$ cat src/rtl/uart_word_loader.sv
// uart_word_loader
//   Boot-path front end. Receives 8N1 UART bytes (LSB first) on rxd, packs them
//   little-endian into 32-bit words and queues each word with a running word
//   address in a small FIFO. The FIFO drains over a valid/ready handshake.
//
// Ports
//   sys_clock   in   clock, rising edge
//   reset       in   asynchronous, active-low
//   rxd         in   raw UART line, asynchronous, idles high
//   word_data   out  word at the FIFO head, byte k in bits [8k+7:8k]
//   word_addr   out  word index of the FIFO head entry
//   word_valid  out  FIFO not empty
//   word_ready  in   consumer takes the head word when word_valid && word_ready
//   busy        out  receiver not idle, or a partial word is being assembled
//   frame_err   out  one-cycle pulse on a bad stop bit
//   overflow    out  sticky, a completed word was dropped on a full FIFO
//   done        out  one-cycle pulse when the announced length has been loaded
//
// Build option
//   UART_LOADER_LEN_HDR_EN  first 4 bytes after reset give the payload length in
//                           bytes; the tail is zero-padded and done pulses. When
//                           undefined there is no header and done is tied to 0.
//
// RX states
//   state   | meaning
//   IDLE    | line high, waiting for a start edge
//   START   | timing to mid start bit, rejects glitches
//   DATA    | sampling 8 data bits, one per bit time
//   STOP    | sampling the stop bit
//   WAIT_HI | bad stop bit seen, waiting for the line to return high

module uart_word_loader #(
  parameter int CLKS_PER_BIT = 5,
  parameter int FIFO_DEPTH   = 4,
  parameter int ADDR_W       = 16
) (
  input  logic              sys_clock,
  input  logic              reset,
  input  logic              rxd,
  output logic [31:0]       word_data,
  output logic [ADDR_W-1:0] word_addr,
  output logic              word_valid,
  input  logic              word_ready,
  output logic              busy,
  output logic              frame_err,
  output logic              overflow,
  output logic              done
);

  localparam int TW = $clog2(CLKS_PER_BIT);
  localparam int PW = $clog2(FIFO_DEPTH);
  localparam logic [TW-1:0] FULL_LD = TW'(CLKS_PER_BIT - 1);
  localparam logic [TW-1:0] HALF_LD = TW'(CLKS_PER_BIT / 2 - 1);

  typedef enum logic [2:0] {IDLE, START, DATA, STOP, WAIT_HI} rx_state_t;

  logic            rx_meta, rxs;
  rx_state_t       state_q, state_d;
  logic [TW-1:0]   timer_q, timer_d;
  logic [2:0]      bit_q, bit_d;
  logic [7:0]      shift_q, shift_d;
  logic            byte_stb, bad_stop;

  logic [1:0]      lane_q;
  logic [31:0]     buf_q, asm_word;
  logic            accept, push, hdr_cap;

  logic [31:0]       mem_data [FIFO_DEPTH];
  logic [ADDR_W-1:0] mem_addr [FIFO_DEPTH];
  logic [PW:0]       wr_ptr, rd_ptr;
  logic [ADDR_W-1:0] addr_cnt;
  logic              full, empty, pop;

  // two-flop synchroniser, idles high so reset does not look like a start bit
  always_ff @(posedge sys_clock or negedge reset) begin
    if (!reset) begin
      rx_meta <= 1'b1;
      rxs     <= 1'b1;
    end else begin
      rx_meta <= rxd;
      rxs     <= rx_meta;
    end
  end

  always_ff @(posedge sys_clock or negedge reset) begin
    if (!reset) begin
      state_q <= IDLE;
      timer_q <= '0;
      bit_q   <= '0;
      shift_q <= '0;
    end else begin
      state_q <= state_d;
      timer_q <= timer_d;
      bit_q   <= bit_d;
      shift_q <= shift_d;
    end
  end

  // the bit timer counts down; every sample is taken at terminal count
  always_comb begin
    state_d  = state_q;
    timer_d  = timer_q;
    bit_d    = bit_q;
    shift_d  = shift_q;
    byte_stb = 1'b0;
    bad_stop = 1'b0;
    case (state_q)
      IDLE: begin
        if (!rxs) begin
          state_d = START;
          timer_d = HALF_LD;
          bit_d   = '0;
        end
      end
      START: begin
        if (timer_q == '0) begin
          if (rxs) begin
            state_d = IDLE;
          end else begin
            state_d = DATA;
            timer_d = FULL_LD;
          end
        end else begin
          timer_d = timer_q - 1'b1;
        end
      end
      DATA: begin
        if (timer_q == '0) begin
          shift_d = {rxs, shift_q[7:1]};
          timer_d = FULL_LD;
          if (bit_q == 3'd7) state_d = STOP;
          else               bit_d   = bit_q + 3'd1;
        end else begin
          timer_d = timer_q - 1'b1;
        end
      end
      STOP: begin
        if (timer_q == '0) begin
          if (rxs) begin
            byte_stb = 1'b1;
            state_d  = IDLE;
          end else begin
            bad_stop = 1'b1;
            state_d  = WAIT_HI;
          end
        end else begin
          timer_d = timer_q - 1'b1;
        end
      end
      WAIT_HI: begin
        if (rxs) state_d = IDLE;
      end
      default: state_d = IDLE;
    endcase
  end

  // current partial word with the freshly received byte dropped into its lane
  always_comb begin
    asm_word = buf_q;
    asm_word[{lane_q, 3'b000} +: 8] = shift_q;
  end

`ifdef UART_LOADER_LEN_HDR_EN
  logic        hdr_done_q, finished_q, zero_pend_q, hit_len, take;
  logic [31:0] len_q, cnt_q;

  always_comb begin
    hdr_cap = byte_stb && !hdr_done_q && (lane_q == 2'd3);
    take    = byte_stb && hdr_done_q && !finished_q;
    hit_len = take && ((cnt_q + 32'd1) == len_q);
    push    = take && ((lane_q == 2'd3) || hit_len);
    accept  = byte_stb && !finished_q;
  end

  always_ff @(posedge sys_clock or negedge reset) begin
    if (!reset) begin
      hdr_done_q  <= 1'b0;
      finished_q  <= 1'b0;
      zero_pend_q <= 1'b0;
      len_q       <= '0;
      cnt_q       <= '0;
      done        <= 1'b0;
    end else begin
      zero_pend_q <= hdr_cap && (asm_word == 32'd0);
      // done lands with word_valid of the final push, or one cycle after an empty header
      done        <= hit_len || zero_pend_q;
      if (hdr_cap) begin
        hdr_done_q <= 1'b1;
        len_q      <= asm_word;
        if (asm_word == 32'd0) finished_q <= 1'b1;
      end
      if (take) cnt_q <= cnt_q + 32'd1;
      if (hit_len) finished_q <= 1'b1;
    end
  end
`else
  always_comb begin
    hdr_cap = 1'b0;
    accept  = byte_stb;
    push    = byte_stb && (lane_q == 2'd3);
  end

  assign done = 1'b0;
`endif

  assign empty = (wr_ptr == rd_ptr);
  assign full  = (wr_ptr[PW] != rd_ptr[PW]) && (wr_ptr[PW-1:0] == rd_ptr[PW-1:0]);
  assign pop   = !empty && word_ready;

  always_ff @(posedge sys_clock or negedge reset) begin
    if (!reset) begin
      lane_q    <= '0;
      buf_q     <= '0;
      addr_cnt  <= '0;
      wr_ptr    <= '0;
      rd_ptr    <= '0;
      overflow  <= 1'b0;
      frame_err <= 1'b0;
      for (int i = 0; i < FIFO_DEPTH; i++) begin
        mem_data[i] <= '0;
        mem_addr[i] <= '0;
      end
    end else begin
      frame_err <= bad_stop;
      if (push || hdr_cap) begin
        lane_q <= '0;
        buf_q  <= '0;
      end else if (accept) begin
        lane_q <= lane_q + 2'd1;
        buf_q  <= asm_word;
      end
      // the address advances even when the word is dropped, so the consumer can see the gap
      if (push) begin
        addr_cnt <= addr_cnt + 1'b1;
        if (!full || pop) begin
          mem_data[wr_ptr[PW-1:0]] <= asm_word;
          mem_addr[wr_ptr[PW-1:0]] <= addr_cnt;
          wr_ptr <= wr_ptr + 1'b1;
        end else begin
          overflow <= 1'b1;
        end
      end
      if (pop) rd_ptr <= rd_ptr + 1'b1;
    end
  end

  assign word_valid = !empty;
  assign word_data  = mem_data[rd_ptr[PW-1:0]];
  assign word_addr  = mem_addr[rd_ptr[PW-1:0]];
  assign busy       = (state_q != IDLE) || (lane_q != 2'd0);

endmodule
$ cat config.mk
export PLATFORM = ihp-sg13g2
export DESIGN_NAME = uart_word_loader
export DESIGN_NICKNAME = d
export VERILOG_FILES = /design/src/rtl/uart_word_loader.sv
export SDC_FILE = /design/constraint.sdc
export NUM_CORES = 1
export LEC_CHECK = 0
export BUFFER_PORTS_ARGS = -buffer_cell sg13g2_buf_2
export CORE_MARGIN = 20
export CORE_UTILIZATION = 54
export DETAILED_ROUTE_END_ITERATION = 10
export GPL_TIMING_DRIVEN = 0
export PLACE_DENSITY = 0.78
export REMOVE_ABC_BUFFERS = 1
export SLEW_MARGIN = 20
export SYNTH_ARGS = -nofsm -noshare
export SYNTH_HDL_FRONTEND = slang
export SYNTH_SLANG_ARGS = --single-unit
$ cat constraint.sdc
create_clock -name sys_clock -period 1.3 [get_ports sys_clock]
set_input_delay 0.195 -clock sys_clock [delete_from_list [all_inputs] [get_ports sys_clock]]
set_output_delay 0.195 -clock sys_clock [all_outputs]
set_load 0.01 [all_outputs]
-- Word-level counts from Yosys, hierarchy flattened
Cells that the tools add are included.
- register bits after elaboration: 269
- output and inout port bits: 53
- $add $sub $neg: 7
- $lt $le $gt $ge: 3
- equality and inequality tests: 18
- shift-type cells: 2
- mux-type cells: 41
- bitwise operators: 3
- reductions and logical operators: 21
- operators with widths (operator ; number):
    32-bit two-way mux ; 5
    128-bit bitwise mux ; 1
    32-bit binary-select mux with 2-bit select ; 1
    64-bit bitwise mux ; 1
    32-bit demux with 2-bit select ; 1
    16-bit two-way mux ; 3
    3-bit two-way mux ; 14
    16-bit binary-select mux with 2-bit select ; 1
    32-bit bitwise mux ; 1
    16-bit demux with 2-bit select ; 1
    8-bit by 7-bit variable shift with 32-bit output (first input constant) ; 1
    8-bit by 7-bit variable part select with 32-bit output ; 1
    16-bit by 1-bit adder with 16-bit output (second input constant) ; 1
    2-bit != test (second input constant) ; 8
    3-bit one-hot mux with 5 select lines ; 1
    3-bit one-hot mux with 4 select lines ; 1
    3-bit by 1-bit adder with 3-bit output (second input constant) ; 3
    4-bit AND reduction ; 2
    5-bit negator with 7-bit output ; 1
    3-bit by 2-bit equality test with 1-bit output (second input constant) ; 2
    3-bit equality test (second input constant) ; 2
    3-bit >= comparator (second input constant) ; 2
    3-bit logical NOT ; 2
    1-bit two-way mux ; 6
    21 further kinds ; 33

-- Depth between registers and ports, before layout
Gate-level depths: netlist of the first run.
- word-level depth: 6
- depth in mapped cells: 9
- depth with buffers taken out: 4

-- Least setup slack after synthesis of the first run
OpenSTA, ideal clock, no wires.
- path kind: flip-flop to flip-flop
- start point: register timer_q[0]
- end point: register mem_addr[40] (netlist name)
- data arrival time: 1.284 ns
- required time: 1.178 ns
- path slack: -0.106 ns
- cell stages (with the launch flop): 10
- clock period less this slack: 1.406 ns
- path through: dfrbpq_1 -> buf_4 -> or3_1 -> buf_4 -> or3_1 -> buf_2 -> nor4_2 -> buf_8 -> buf_8 -> mux2_1
- longest elaborated chain between the ends: 5
- RTL lines (what ; line ; RTL):
    from (decl) ; 59 ; logic [TW-1:0] timer_q, timer_d;
    from (signal assigned) ; 93 ; timer_q <= timer_d;
    3-bit logical NOT ; 138 ; if (timer_q == '0) begin
    1-bit two-way mux ; 138 ;
    1-bit two-way mux ; 107 ; case (state_q)
    1-bit logical AND ; 200 ; push = byte_stb && (lane_q == 2'd3);
    2-bit AND reduction (no line) ; - ;
    to (signal, indexed assignment) ; 237 ; mem_addr[wr_ptr[PW-1:0]] <= addr_cnt;
    to (decl) ; 69 ; logic [ADDR_W-1:0] mem_addr [FIFO_DEPTH];
Every way passes these cells.
A chain may end at the register's enable or synchronous reset.

-- Worst setup path in the final report of the first run
- start point: register state_q[2]
- end point: register mem_data[74] (netlist name)
- longest elaborated chain between the ends: 4
- RTL lines (what ; line ; RTL):
    from (decl) ; 58 ; rx_state_t state_q, state_d;
    from (signal assigned) ; 92 ; state_q <= state_d;
    3-bit by 2-bit equality test with 1-bit output ; 107 ;
    1-bit two-way mux ; 107 ;
    1-bit logical AND ; 200 ;
    2-bit AND reduction (no line) ; - ;
    to (signal, indexed assignment) ; 236 ; mem_data[wr_ptr[PW-1:0]] <= asm_word;
    to (decl) ; 68 ; logic [31:0] mem_data [FIFO_DEPTH];
Every way passes these cells.

==> metrics.md, run 1 <==
| Metric | Value |
|---|---|
| Status | `complete, but fails checks` |
| Failing checks | `setup timing` |
| Tap Count | `0` |
| Setup slack after layout | `-0.2559 ns` |
| LEAKAGE | `1.052 uW` |
| Seq. cell area | `~13000 um2` |
| TritonCTS clock tree | `built` |
| Setup CP Type | `reg -> reg` |
| Final instance area | `27570 um2` |
| Worst path arrival time | `1.74 ns` |
| IO Port Bufs | `55` |
| Crit path top cell by count | `buf_16` |
| CTS clk-pin slew, worst paths | `roughly 0.030 ns` |
| # fillers | `1458` |
| FP Rows | `52` |
| Worst-Skew Late Latency | `0.31 ns` |
| Worst-Margin Slew | `0.4717 ns` |
| Power density over the cells | `887.1 nW/um2` |
| Share of cells above drive strength 1 | `a little over a fifth` |
| Final wirelength | `43.17 mm` |
| Worst endpoint required time | `1.49 ns` |
| Final Hold Viols | `0` |
| NumNets Final | `1051` |
| Gpl congestion | `just under 0.5` |
| Router iterations before antenna repair | `4` |
| Setup violators final | `281` |
| WHS | `approximately 0.090 ns` |
| Synthesis-to-finish area growth | `24.83%` |
| Post-Synthesis Cell Area | `between 20000 and 25000 um2` |
| Die H | `approximately 240 um` |
| Worst setup EP type | `flop` |
| GRT overflow | `0` |
| Max VDD drop | `10210 uV` |
| YS warnings | `1` |
| Hold Path Class | `in -> reg` |
| CP max stage delay | `approximately 0.20 ns` |
| First-pass GRT wire length | `64.17 mm` |
| Crit-path cells | `buf_8 -> nand3b_1 -> or3_1 -> buf_4 -> nor4_2 -> buf_2 -> buf_16 -> buf_16 -> mux2_1` |
| Critical path's slowest cell | `or3_1` |
| Crit path buf inv count | `5` |
| DRT iter0 DRCs | `roughly 560` |
| Final Max Tran Viols | `0` |
| Clock skew | `0.01419 ns` |
| Number of cells produced by synthesis | `843` |
| Core Area | `39630 um2` |
| Pins over their fanout limit | `0` |
| Power Total | `24450 uW` |
| Vias in the first global route | `roughly 8200` |
| Worst path top cell family by delay | `simple AND/OR/NAND/NOR gates` |
| Slew HR | `81.19%` |
| RSZ-0062 raised after global routing | `yes` |
| Vias per cell | `between 7 and 8` |
| WL per Instance | `41.04 um` |
| H-tree Lvls | `3` |
| Tcrit/Tclk final | `119.7%` |
| HPWL after DPL | `26.42 mm` |
| I/O Pins | `between 50 and 60` |
| Synth cell types | `31` |
| Main synth FF type | `dfrbpq_1` |
| Area of the multi-input gates | `7956 um2` |
| Root buffer cell | `buf_8` |
| Residual DRC | `0` |
| Initial Utilization | `a little under three fifths` |
| Critical path launch point type | `flop` |
| Post-Route Setup TNS | `-40.56 ns` |
| Largest net degree at the start of global routing | `9` |
| DR vias | `7768` |
| N_diodes | `0` |
| Mapped Avg Cell Area | `~26 um2` |
| Fmax | `642.7 MHz` |
| Finished Core Util | `between 60% and 70%` |
| #FFs+latches synth | `~270` |
| Max-Cap Viols | `0` |
| # clock sinks | `269` |
| Worst-path fanout max | `8` |
| Number of buffers created by CTS | `43` |
| Antenna Violating Nets Remaining | `0` |
| Die area | `58670 um2` |
| Antenna violations before repair | `0` |
| Crit path time final | `1.556 ns` |
| GRT Util Overall | `9.568%` |
| Horiz. Die Dim | `between 200 and 250 um` |
| Register area share after synthesis | `around three fifths` |
| Placed inst area | `around 23000 um2` |
| Clock Path Buffers | `3` |
==> per-layer routing <==
metal | track usage (%) | routed length [um]
Metal5 | 0 | 77
Metal4 | 0.3055 | 1861
Metal3 | 14.19 | 17830
Metal2 | 24.99 | 23400
==> sequential cells by signal, summed over array words and instances, names as in the netlist <==
register and count:
bit_q 3, mem_addr 64, lane_q 2, mem_data 128
shift_q 8, overflow 1, buf_q 32, frame_err 1
wr_ptr 3, rxs 1, addr_cnt 16, timer_q 3
rx_meta 1, state_q 3, rd_ptr 3
==> Yosys cell counts, drive strengths merged, types with 5 or more instances <==
| cell | number | share of area (%) |
|---|---|---|
| nand4 | 9 | 0.44 |
| nor2 | 7 | 0.23 |
| nand2 | 13 | 0.43 |
| mux4 | 48 | 8.3 |
| dfrbpq | 269 | 60 |
| buf | 80 | 3.6 |
| nor2b | 12 | 0.49 |
| mux2 | 232 | 19 |
| o21ai | 33 | 1.4 |
| nor3 | 5 | 0.24 |
| nand2b | 5 | 0.21 |
| nand3 | 34 | 1.4 |
| xnor2 | 24 | 1.6 |
| inv | 31 | 0.76 |
| a21oi | 12 | 0.49 |
| nand3b | 6 | 0.35 |
==> worst paths after layout <==
path / from / end / slack, ns / cells past startpoint
worst max register to register: state_q[2] / mem_data[74] / -0.26 / 9
min in group asynchronous: reset / mem_data[85] / 0.44 / 3
worst min register to register: rx_meta / rxs / 0.20 / 0
worst max-delay path: state_q[2] / mem_data[74] / -0.26 / 9
worst min-delay path: word_ready / rd_ptr[0] / 0.09 / 3
max in group asynchronous: reset / mem_addr[14] / 0.10 / 6
==> metrics by stage <==
step           instances  setup slack, ns
6_report            1052          -0.2559
5_1_grt             1052          -0.3100
4_1_cts             1038          -0.1348
3_5_place_dp         940           -1.050
3_3_place_gp         818           -4.687
2_1_floorplan        763           -2.795
==> area by class of cell <==
type	count	share of cell area, %
Sequential cell	269	47.87
Inverter	31	0.6121
Timing Repair Buffer	239	15.19
Multi-Input combinational cell	462	28.86
Clock buffer	50	7.438
Tie cell	1	0.02633
==> cell families after synthesis <==
kind of cell | share of synthesized area [%]
compound gates | 2.021
xor+xnor | 1.775
buf+inv | 4.355
flops | 59.67
mux | 27.34
other cells | 0.03287
simple gates | 4.798
==> repair_timing <==
item / in CTS / in global routing
pin swaps: 15 / 5
resized for setup: 262 / 18
hold buffers: 1 / 0
gates cloned: 0 / 0
hold endpoints to repair: 1 / 0
setup buffers: 53 / 15
endpoints found under the setup margin: 299 / 304
==> report_power, final <==
part | total (uW) | switching [uW] | internal (uW)
logic | 5040 | 1870 | 3180
clock network | 7530 | 2510 | 5010
registers | 11900 | 239 | 11600
==> worst min-delay path, cell delays in order <==
cell	delay [ns]
buf_2	0.07
nand2_1	0.04
xnor2_1	0.05
==> placed cells by master, fill, tap and decap left out, types with 2 or more instances in the layout <==
| cell | n |
|---|---|
| xnor2_1 | 24 |
| a21oi_1 | 12 |
| inv_1 | 31 |
| nor2_1 | 6 |
| nor3_2 | 3 |
| o21ai_1 | 33 |
| nand4_1 | 9 |
| mux4_1 | 48 |
| nor3_1 | 2 |
| and2_1 | 4 |
| nand3b_1 | 6 |
| nor4_2 | 4 |
| buf_1 | 83 |
| dfrbpq_2 | 10 |
| dfrbpq_1 | 259 |
| buf_4 | 8 |
| nand2_1 | 13 |
| buf_2 | 67 |
| buf_8 | 46 |
| buf_16 | 84 |
| xor2_1 | 3 |
| mux2_1 | 232 |
| nor2b_1 | 12 |
| and3_1 | 2 |
| or3_1 | 3 |
| nand2b_1 | 5 |
| nand3_1 | 34 |
No activity file was read; power rests on OpenSTA's default activity.
==> run 2: changes to the inputs <==
Settings changed: CORE_UTILIZATION 54 to 55, PLACE_DENSITY 0.78 to 0.76.
Clock period 1.3 ns to 1.8 ns, I/O delays scaled along.
==> run 2 against run 1 <==
  * The run now ends clean
  * Clock-buffer cell count unchanged
  * Routed wire length down 14%
  * Register-to-register slack better by 0.34 ns
  * Critical endpoint is now mem_data[1]
  * Largest cell class unchanged
  * Largest power group unchanged
==> metrics.md, run 2 (synthesis gave the netlist of run 1 again) <==
| Metric | Value |
|---|---|
| Status | `finished, final reports clean` |
| HPWL after DPL | `26.08 mm` |
| Antenna violations before repair | `0` |
| Crit path buf inv count | `5` |
| Final wirelength | `37.00 mm` |
| R2R setup slack | `0.08 ns` |
| Crit-path cells | `buf_2 -> buf_4 -> xnor2_1 -> and4_2 -> nand3b_1 -> buf_2 -> buf_2 -> buf_4 -> mux2_1` |
| Worst-path fanout max | `8` |
| Residual DRC | `0` |
| Worst path arrival time | `1.89 ns` |
| Core Area | `approximately 39000 um2` |
| CTS clk-pin slew, worst paths | `0.03 ns` |
| Initial Utilization | `roughly 56%` |
| Most common cell after layout, fill and taps aside | `dfrbpq_1` |
| Synthesis-to-finish area growth | `13.38%` |
| Pins over their fanout limit | `0` |
| Final Hold Viols | `0` |
| Worst path top cell family by delay | `buffers and inverters` |
| FP Rows | `between 50 and 60` |
| Tcrit/Tclk final | `between 90% and 100%` |
| Worst endpoint required time | `1.98 ns` |
| IO Port Bufs | `55` |
| Slew HR | `between 80% and 90%` |
| Flop pwr share | `51.4%` |
| Worst-Skew Late Latency | `0.31 ns` |
| Hold Path Class | `in -> reg` |
| I/O Pins | `57` |
| LEAKAGE | `1.094 uW` |
| DRT iter0 DRCs | `350` |
| Most flop-heavy register | `mem_data` |
| Worst-Margin Slew | `0.4419 ns` |
| Post-Route Setup TNS | `0 ns` |
| Net Sw Frac | `18.09%` |
| Largest net degree at the start of global routing | `9` |
| Clock skew | `roughly 0.013 ns` |
| WL per Instance | `37.15 um` |
| Internal power | `13620 uW` |
| Setup CP Type | `reg -> reg` |
| Combinational share of power | `16.2%` |
| DR vias | `just over 7000` |
| Tap Count | `0` |
| GRT overflow | `0` |
| Worst setup EP type | `flop` |
| Clk network pwr share | `32.4%` |
| Most frequent cells in the layout | `dfrbpq_1 (269), mux2_1 (232), buf_2 (86)` |
| Crit path top cell by count | `buf_2` |
| Crit path time final | `1.715 ns` |
| Max VDD drop | `6394 uV` |
| Setup violators final | `0` |
| Share of cells above drive strength 1 | `between 15 and 20%` |
| CP max stage delay | `0.26 ns` |
| Fmax | `roughly 600 MHz` |
| Die area | `57780 um2` |
| Router iterations before antenna repair | `4` |
| Largest registers | `mem_data x128, mem_addr x64, buf_q x32` |
| Final Max Tran Viols | `0` |
| TritonCTS clock tree | `built` |
| Max-Cap Viols | `0` |
| Number of buffers created by CTS | `43` |
| Power density over the cells | `664.3 nW/um2` |
| Critical path launch point type | `flop` |
| Horiz. Die Dim | `240.4 um` |
| Max reg flops | `128` |
| Switch Pwr | `3009 uW` |
| Gpl congestion | `between 0.4 and 0.5` |
| Vias per cell | `7.069` |
| Critical path's slowest cell | `and4_2` |
| Vias in the first global route | `about 7700` |
| H-tree Lvls | `3` |
| Antenna Violating Nets Remaining | `0` |
| Die H | `between 200 and 250 um` |
| First-pass GRT wire length | `about 57 mm` |
| NumNets Final | `995` |
| Clock Path Buffers | `3` |
| N_diodes | `0` |
| Root buffer cell | `buf_8` |
| GRT Util Overall | `under 10%` |
| # clock sinks | `about 270` |
| WHS | `0.07147 ns` |
## run 2: cell types whose count changed in the layout (fill, tap and decap cells not counted), sizes merged
cell / previous run / this run
buf: 288 / 233
dlygate4sd3: 1 / 0
## run 2: power groups by stage
stage          logic, uW  clock network (uW)  registers, uW
2_1_floorplan       2040                   0           8870
3_3_place_gp        2350                   0           9070
3_5_place_dp        2620                   0           8600
4_1_cts             2660                5400           8540
5_1_grt             2840                5600           8560
6_report            2700                5380           8550
## run 2: final timing paths
check,endpoint,cells past startpoint,start
worst max-delay path,mem_data[1],9,rd_ptr[1]
worst min-delay path,rx_meta,2,rxd
worst max register to register,mem_data[1],9,rd_ptr[1]
worst min register to register,rxs,0,rx_meta
max in group asynchronous,mem_data[31],5,reset
min in group asynchronous,mem_data[72],3,reset
## run 2: area by class of cell
class	count	area, um2
clock buffer	50	2050
fill	1692	14310
inverter	31	168.7
multi-input combinational	462	7938
sequential	269	13180
tie	1	7.258
timing repair buffer	183	1695
## run 2: routing by layer
| metal | global-route usage [%] | vias up | wire length [um] |
|---|---|---|---|
| Metal1 | - | 3581 | - |
| Metal2 | 21.15 | 3358 | 20200 |
| Metal3 | 13.23 | 102 | 16010 |
| Metal4 | 0.05266 | 0 | 787 |
| Metal5 | 0 | - | 0 |
## run 2: worst register-to-register path, stage delays in order, from the launching register on
cell	delay [ns]
dfrbpq_1	0.21
buf_2	0.15
buf_4	0.17
xnor2_1	0.12
and4_2	0.26
nand3b_1	0.11
buf_2	0.10
buf_2	0.13
buf_4	0.17
mux2_1	0.18
## run 2: stage by stage
| stage | instance area (um2) | util, % | worst slack [ns] | total power (uW) | std cells |
|---|---|---|---|---|---|
| after detailed placement | 22670 | 57.61 | -0.5595 | 11230 | 939 |
| after global placement | 21790 | 55.38 | -4.128 | 11420 | 818 |
| after floorplan | 21290 | - | -2.295 | 10910 | 763 |
| after CTS | 24920 | 63.33 | -0.004711 | 16600 | 993 |
| final | 25040 | 63.64 | 0.08499 | 16630 | 996 |
| after global routing | 25040 | 63.64 | -0.01348 | 17000 | 996 |
## run 2: timing repair
| item | 4_1_cts | 5_1_grt |
|---|---|---|
| gates resized for setup | 58 | 23 |
| pin swaps | 1 | 5 |
| hold buffers | 0 | 0 |
| setup buffers | 4 | 4 |
| endpoints found under the hold margin | 0 | 0 |
| setup endpoints to repair | 230 | 175 |
==> run 3: changes to the inputs <==
Settings changed: CORE_UTILIZATION 55 to 52, PLACE_DENSITY 0.76 to 0.72.
Clock period 1.8 ns to 2 ns, I/O delays scaled along.
==> run 3 against run 2 <==
  * Die area up 4.8%
  * Clock skew down 0.0032 ns
  * Sequential cell count unchanged
  * Clock-buffer cell count unchanged
  * First-iteration DRC count down 21%
  * Non-clock buffer count down 8
  * Maximum frequency down 9.2%
  * Cell area down 0.84%
  * Worst hold slack better by 0.032 ns
  * Sequential power down 9.8%
  * Register-to-register slack better by 0.03 ns
  * Utilization down 3.3 points
  * Critical path type unchanged
==> metrics.md, run 3 (synthesis gave the netlist of run 1 again) <==
| Metric | Value |
|---|---|
| Vias per cell | `between 7 and 8` |
| Most flop-heavy register | `mem_data` |
| Share of cells above drive strength 1 | `14.37%` |
| WL per Instance | `37.10 um` |
| First-pass GRT wire length | `56.31 mm` |
| GRT Util Overall | `7.959%` |
| Die area | `~61000 um2` |
| Largest net degree at the start of global routing | `9` |
| Power Total | `14930 uW` |
| Setup crit start | `rd_ptr[1]` |
| Antenna Violating Nets Remaining | `0` |
| Hold Path Class | `in -> reg` |
| Antenna violations before repair | `0` |
| WL Metal2 | `19.56 mm` |
| Router iterations before antenna repair | `4` |
| Final wirelength | `about 37 mm` |
| Die H | `246.1 um` |
| # clock sinks | `269` |
| Worst-Skew Late Latency | `0.30 ns` |
| Status | `finished, final reports clean` |
| Setup CP Type | `reg -> reg` |
| Slew HR | `between 80% and 90%` |
| HPWL after DPL | `26.02 mm` |
| Setup violators final | `0` |
| GRT overflow | `0` |
| N_diodes | `0` |
| Worst setup EP type | `flop` |
| Most frequent cells in the layout | `dfrbpq_1 (268), mux2_1 (232), buf_1 (90)` |
| Setup slack after layout | `0.1115 ns` |
| Area of the multi-input gates | `7938 um2` |
| Horiz. Die Dim | `246.1 um` |
| Worst-Margin Slew | `0.4092 ns` |
| WHS | `around 0.10 ns` |
| H-tree Lvls | `3` |
| Critical path launch point type | `flop` |
| TritonCTS clock tree | `built` |
| Pins over their fanout limit | `0` |
| CTS clk-pin slew, worst paths | `0.02 ns` |
| Vias in the first global route | `7716` |
| Final Hold Viols | `0` |
| Cts hold-fix bufs | `0` |
| Worst endpoint required time | `2.18 ns` |
| Place WS | `-0.7088 ns` |
| NumNets Final | `987` |
| IO Port Bufs | `55` |
| Gpl congestion | `between 0.5 and 0.6` |
| WL Metal3 | `about 17 mm` |
| Most common cell after layout, fill and taps aside | `dfrbpq_1` |
| Seq. cell area | `between 10000 and 15000 um2` |
| Max VDD drop | `4317 uV` |
| I/O Pins | `57` |
| Max reg flops | `128` |
| Worst path arrival time | `a little over 2 ns` |
| Worst hold start | `rxd` |
| Crit path time final | `1.889 ns` |
| Worst-path fanout max | `8` |
| Fmax | `529.5 MHz` |
| Residual DRC | `0` |
| Tcrit/Tclk final | `between 90 and 100%` |
| Max-Cap Viols | `0` |
| Initial Utilization | `53.65%` |
| Root buffer cell | `buf_8` |
| DR vias | `6929` |
| LEAKAGE | `~1.2 uW` |
| Finished Core Util | `about three fifths` |
| Clock skew | `0.009573 ns` |
| Dpl cells | `937` |
| Power density over the cells | `601.4 nW/um2` |
| Synthesis-to-finish area growth | `12.42%` |
| Tap Count | `0` |
| DRT iter0 DRCs | `277` |
| Core Area | `between 40000 and 50000 um2` |
| # fillers | `1844` |
| Worst R2R Start | `rd_ptr[1]` |
| Metal4 routed WL | `518 um` |
| RSZ-0062 raised after global routing | `no` |
| Cell Count, Final, Fillers Out | `988` |
| Clock Path Buffers | `3` |
| Final Max Tran Viols | `0` |
| FP Rows | `53` |
| Number of buffers created by CTS | `between 40 and 50` |
| Largest registers | `mem_data x128, mem_addr x64, buf_q x32` |
run 3: final cells by class:
class                           instances  share of cell area (%)
Clock buffer                           50                   8.258
Multi-Input combinational cell        462                   31.97
Sequential cell                       269                   53.09
Tie cell                                1                 0.02923
Timing Repair Buffer                  175                   5.971
Inverter                               31                  0.6797
run 3: worst paths after layout:
check                          endpoint  slack (ns)  depth (start not counted)
min in group asynchronous  mem_data[93]        0.57                          3
max                         mem_data[6]        0.11                          9
min reg2reg                         rxs        0.19                          0
max in group asynchronous     buf_q[25]        0.66                          6
max reg2reg                 mem_data[6]        0.11                          9
min                             rx_meta        0.10                          2
run 3: per-stage QoR:
stage	area (um2)	TNS, ns
finish	24830	0
global route	24830	0
CTS	24780	0
detailed placement	22650	-62.39
global placement	21790	-1317.93
floorplan	21290	-434.78
run 3: where the power goes:
| part | switching, uW | internal [uW] |
|---|---|---|
| logic | 962 | 1410 |
| registers | 152 | 7560 |
| clock network | 1590 | 3260 |
run 3: metal layers:
layer / vias up / global-route usage [%] / part of all wire [%]
Metal5: - / 0 / 0.063
Metal4: 2 / 0.03587 / 1.4
Metal3: 66 / 13.02 / 45
Metal2: 3305 / 19.44 / 53
Metal1: 3556 / - / -
run 3: worst max-delay path: stages, from the launching register on:
cell and delay (ns):
dfrbpq_2 0.25, buf_2 0.15, buf_4 0.16, xnor2_1 0.12, and4_2 0.26, nand3b_1 0.15, buf_4 0.18, buf_4 0.16
buf_4 0.16, mux2_1 0.18
run 3: repair_timing:
action	in CTS	in global routing
resized for setup	34	8
pin swaps	1	2
endpoints found under the setup margin	201	126
setup buffers	0	2
